### config.mk
export PLATFORM = ihp-sg13g2
export DESIGN_NAME = velocity_settle_detector
export DESIGN_NICKNAME = d
export VERILOG_FILES = /design/src/rtl/velocity_settle_detector_pkg.sv /design/src/rtl/velocity_settle_detector_band_check.sv /design/src/rtl/velocity_settle_detector.sv
export SDC_FILE = /design/constraint.sdc
export NUM_CORES = 1
export LEC_CHECK = 0
export ABC_AREA = 0
export BUFFER_PORTS_ARGS = -buffer_cell sg13g2_buf_2
export CAP_MARGIN = 10
export CORE_MARGIN = 20
export CORE_UTILIZATION = 55
export DETAILED_ROUTE_END_ITERATION = 10
export GPL_TIMING_DRIVEN = 0
export PLACE_DENSITY = 0.95
export SYNTH_ARGS = -nofsm -noshare
export SYNTH_HDL_FRONTEND = slang
export SYNTH_SLANG_ARGS = --single-unit
### constraint.sdc
create_clock -name clk -period 3.3 [get_ports clk]
set_input_delay 0.66 -clock clk [delete_from_list [all_inputs] [get_ports clk]]
set_output_delay 0.66 -clock clk [all_outputs]
set_load 0.1 [all_outputs]
### src/rtl/velocity_settle_detector_pkg.sv
// Shared physics definitions: settle FSM states and default fixed-point sizing
// used by the friction, collision and settle blocks.
package velocity_settle_detector_pkg;

    typedef enum logic [1:0] {
        StMoving   = 2'd0,
        StSettling = 2'd1,
        StAtRest   = 2'd2
    } settle_state_t;

    localparam int unsigned DefaultWidth = 32;
    localparam int unsigned DefaultTol   = 10;

endpackage

### src/rtl/velocity_settle_detector_band_check.sv
// Combinational signed band test: near = (-2^TOL <= v <= 2^TOL), all at WIDTH bits.
module band_check
    import velocity_settle_detector_pkg::*;
#(
    parameter int unsigned WIDTH = DefaultWidth,
    parameter int unsigned TOL   = DefaultTol
) (
    input  logic signed [WIDTH-1:0] v,
    output logic                    near
);

    // Bounds built at WIDTH bits so the most negative input compares without overflow.
    localparam logic [WIDTH-1:0] PosBits = WIDTH'(1) << TOL;
    localparam logic [WIDTH-1:0] NegBits = (~PosBits) + WIDTH'(1);

    always_comb begin
        near = ($signed(v) >= $signed(NegBits)) && ($signed(v) <= $signed(PosBits));
    end

endmodule

### src/rtl/velocity_settle_detector.sv
// Per-ball settle detector: declares rest after HOLD consecutive near samples and
// clamps velocity to zero until a channel leaves the wider exit band.
module velocity_settle_detector
    import velocity_settle_detector_pkg::*;
#(
    parameter int unsigned WIDTH    = DefaultWidth,
    parameter int unsigned CHANNELS = 2,
    parameter int unsigned TOL      = DefaultTol,
    parameter int unsigned EXIT_TOL = 11,
    parameter int unsigned HOLD     = 4
) (
    input  logic                      clk,
    input  logic                      rst,
    input  logic                      clear,
    input  logic                      in_valid,
    input  logic [CHANNELS*WIDTH-1:0] vel,
    output logic                      out_valid,
    output logic [CHANNELS*WIDTH-1:0] vel_out,
    output logic                      at_rest,
    output logic                      settling,
    output logic                      rest_pulse
);

    localparam int unsigned CntW = $clog2(HOLD + 1);

    logic [CHANNELS-1:0] near_entry;
    logic [CHANNELS-1:0] near_exit;
    logic                all_near;
    logic                any_far;

    for (genvar ch = 0; ch < CHANNELS; ch++) begin : g_band
        band_check #(
            .WIDTH (WIDTH),
            .TOL   (TOL)
        ) u_entry (
            .v    (vel[ch*WIDTH +: WIDTH]),
            .near (near_entry[ch])
        );

        band_check #(
            .WIDTH (WIDTH),
            .TOL   (EXIT_TOL)
        ) u_exit (
            .v    (vel[ch*WIDTH +: WIDTH]),
            .near (near_exit[ch])
        );
    end

    assign all_near = &near_entry;
    assign any_far  = ~(&near_exit);

    settle_state_t   state_q, state_d;
    logic [CntW-1:0] cnt_q, cnt_d;
    logic [CntW-1:0] cnt_inc;

    assign cnt_inc = cnt_q + CntW'(1);

    always_comb begin
        state_d = state_q;
        cnt_d   = cnt_q;
        if (in_valid) begin
            case (state_q)
                StMoving: begin
                    if (all_near) begin
                        cnt_d   = CntW'(1);
                        state_d = (HOLD == 1) ? StAtRest : StSettling;
                    end else begin
                        cnt_d = '0;
                    end
                end
                StSettling: begin
                    if (all_near) begin
                        cnt_d = cnt_inc;
                        if (cnt_inc == CntW'(HOLD)) state_d = StAtRest;
                    end else begin
                        state_d = StMoving;
                        cnt_d   = '0;
                    end
                end
                StAtRest: begin
                    // Samples between the two bands keep the ball at rest.
                    if (any_far) begin
                        state_d = StMoving;
                        cnt_d   = '0;
                    end
                end
                default: begin
                    state_d = StMoving;
                    cnt_d   = '0;
                end
            endcase
        end
    end

    always_ff @(posedge clk or posedge rst) begin
        if (rst) begin
            state_q    <= StMoving;
            cnt_q      <= '0;
            out_valid  <= 1'b0;
            vel_out    <= '0;
            at_rest    <= 1'b0;
            settling   <= 1'b0;
            rest_pulse <= 1'b0;
        end else if (clear) begin
            // The coincident sample is dropped; displayed outputs keep their last values.
            state_q    <= StMoving;
            cnt_q      <= '0;
            out_valid  <= 1'b0;
            rest_pulse <= 1'b0;
        end else begin
            state_q    <= state_d;
            cnt_q      <= cnt_d;
            out_valid  <= in_valid;
            rest_pulse <= 1'b0;
            if (in_valid) begin
                vel_out    <= (state_d == StAtRest) ? '0 : vel;
                at_rest    <= (state_d == StAtRest);
                settling   <= (state_d == StSettling);
                rest_pulse <= (state_d == StAtRest) && (state_q != StAtRest);
            end
        end
    end

endmodule
==> metrics <==
leading area contributor after synthesis=dfrbpq_1; clock insertion delay at the later pin of the skew report=0.33 ns; maximum buffer depth of the clock tree=2; total of hold buffers inserted after clock tree synthesis=0; tap cell count=0; HPWL after detailed placement=13.4 mm; Starting DRT DRC Count=211; post-CTS setup buffers=0; filler-free cell count of the finished design=577; max capacitance violation total=0; run status=complete, but fails checks; clock-pin transition on the worst setup and hold timing paths=0.03 ns; CP max stage delay=0.26 ns; launch point of the worst hold path=vel_out[5]; Hold WS=0.288 ns; drt via density=6.09; startpoint types=input port; number of primary I/O pins=136; Clock Tree Root=buf_4; number of nets in the layout=640; failing checks=fanout limit; reg-to-reg endpoint=vel_out[9]; Synth warnings=1; final clock skew=0.00378 ns; crit path cell chain=buf_2 > nor4_1 > nand3_1 > and2_1 > o21ai_1 > nand3_1 > a21oi_2 > buf_8 > buf_1 > buf_8 > buf_1 > a21oi_1; Routed Antenna Nets=0; count of instances resized after the clock tree is built=0; sequential cell fraction of total power=0.534; power density cells=304 nW/um^2; number of max-fanout violations in the final report=1; Period minus WS final=2.23 ns; Largest delay share family, worst path=buffers and inverters; WP buf/inv=5; RSZ-0062 raised after global routing=false; starting density of the core=0.583; end-of-flow core utilization=0.756; commonest cells after routing, fill and taps aside=nand2_1, buf_2, dfrbpq_1; instance count of the mapped netlist=386; Synth Net Count=454; library cell contributing the largest single delay on the critical path=buf_1; Req. time, crit path=3.51 ns; type of the worst min-delay path=flip-flop to flip-flop; maximum operating frequency=448 MHz; length of the first detailed-routing pass in iterations=4; WL per Instance=28.1 um; area grow syn2layout=29.6%; internal power component=1.79 mW; mean cell area of the mapped netlist=16.5 sq um; share of the clock period used by the worst path=0.677; total number of vias=3514; final worst-path setup slack=1.07 ns; standard cell core area=10900 sq um; library cells used by synthesis=27; Slew HR=0.875; clock group share of total power=0.243; full die area=21800 sq um; area share of the largest cell type after synthesis=0.562; routed wire length=16.2 mm; Synth Cell Area=6370 sq um; cell count of the worst hold path=2; Worst R2R Path Depth=10; final setup violation count=0; wire length of the first global-routing pass=24.3 mm; pins over their slew limit=0; clock tree from TritonCTS=done; launching point of the worst reg2reg path=state_q[1]; highest net fanout along the worst path=8; slack of the worst reg-to-reg path=1.54 ns; clock buffers created by TritonCTS=17; RD Place Congestion=0.605; count of input and output buffers=135; logic depth of the worst setup path including buffers=12; kind of end point of the critical path=flip-flop; clock sink count=73; Placement Setup Slack=0.731 ns; power share of the combinational group=0.223; Net Switching=0.713 mW; # rows=27; Hold Path End=vel_out[5]; maximum vdd drop=3.89 mV; CTS H-tree depth=4; Die Span Y=148 um; sum of negative setup slack=0 ns; global router's overall resource usage=0.101; share of post-route cells with drive strength above 1=0.284; transition at the pin with the smallest max-transition slack=0.313 ns; grt ovf=0; Seq/Total Area, Yosys=0.562; total instance count after detailed placement=553; Worst Setup Path Type=input port to flip-flop; final hold violation count=0; Die W=148 um; top area cells in the synthesized netlist=dfrbpq_1, nand2_1, a21oi_1; arrival time of data at the critical path endpoint=2.44 ns; Leakage Power=223 nW; switching share of total power=0.285; post-detailed-route DRC marker count=0; maximum number of pins on one net before global-route repair=17; antenna diode count=0; number of register bits inferred by synthesis=73; worst setup path startpoint=vel[41]; antenna violations before repair=0; vias in the first global route=3641
==> routing by layer <==
layer   track usage  part of all wire  vias to the layer above  wire length, um
Metal1            -                 -                     1763                -
Metal5            0           0.00025                        -                4
Metal2        0.248              0.50                     1628             8130
Metal4            0             0.037                        2              604
Metal3        0.165              0.46                      121             7460
==> metrics by stage <==
stage	area [sq um]	power, mW
2_1_floorplan	6370	1.76
3_3_place_gp	7590	1.89
3_5_place_dp	7820	1.91
4_1_cts	8250	2.52
5_1_grt	8250	2.58
6_report	8250	2.51
==> worst register-to-register path: cells and delay by family (launching register included) <==
family                 cells  stage delay (ns)
AOI/OAI and AO/OA          3             0.35
buffers and inverters      4             0.69
DFF                        1             0.20
and+or+nand+nor            3             0.39
==> logic make-up after synthesis <==
family,share of synthesized area
and+or+nand+nor,0.265
AOI/OAI and AO/OA,0.121
DFF,0.562
buffers and inverters,0.0439
muxes,0.00855
==> worst max-delay path by stage <==
| stage | slack [ns] | to |
|---|---|---|
| 4_1_cts | 1.07 | vel_out[9] |
| 3_5_place_dp | 0.73 | vel_out[9] |
| 5_1_grt | 0.94 | vel_out[9] |
| 2_1_floorplan | 1.16 | at_rest |
| 6_report | 1.07 | vel_out[9] |
| 3_3_place_gp | 0.68 | vel_out[29] |
==> Yosys cell counts <==
cell and instances:
nand2_1 136, a22oi_1 3, a21oi_2 1, or4_1 1, a21o_1 3, and4_1 3, buf_1 14, and3_1 1
nor3_1 5, dfrbpq_1 73, mux2_1 3, o21ai_1 7, nor2_1 8, nor2b_1 5, buf_2 1, or3_1 1
inv_1 5, nor4_2 3, nand4_1 9, nor4_1 13, a21oi_1 67, nand2b_1 2, a221oi_1 1, and2_1 6
nand3_1 8, nor3_2 1, buf_8 6
==> power groups by stage <==
stage                     clock network [mW]  registers [mW]  logic, mW
after floorplan                            0            1.68     0.0799
after global placement                     0            1.35      0.546
after detailed placement                   0            1.35      0.562
after CTS                              0.615            1.34      0.562
after global routing                   0.652            1.34      0.583
final                                  0.608            1.34      0.560
==> sequential cells by signal, indices dropped and copies added, names as in the netlist <==
name,count
vel_out,64
cnt_q,3
state_q,2
at_rest,1
out_valid,1
rest_pulse,1
settling,1
==> cell type report <==
cell class | count | area (sq um)
timing repair buffer | 167 | 1460
inverter | 5 | 27.2
fill | 485 | 2670
clock buffer | 17 | 392
clock inverter | 7 | 38.1
sequential | 73 | 3580
multi-input combinational | 287 | 2510
buffer | 21 | 252
(Power assumes the default switching activity.)
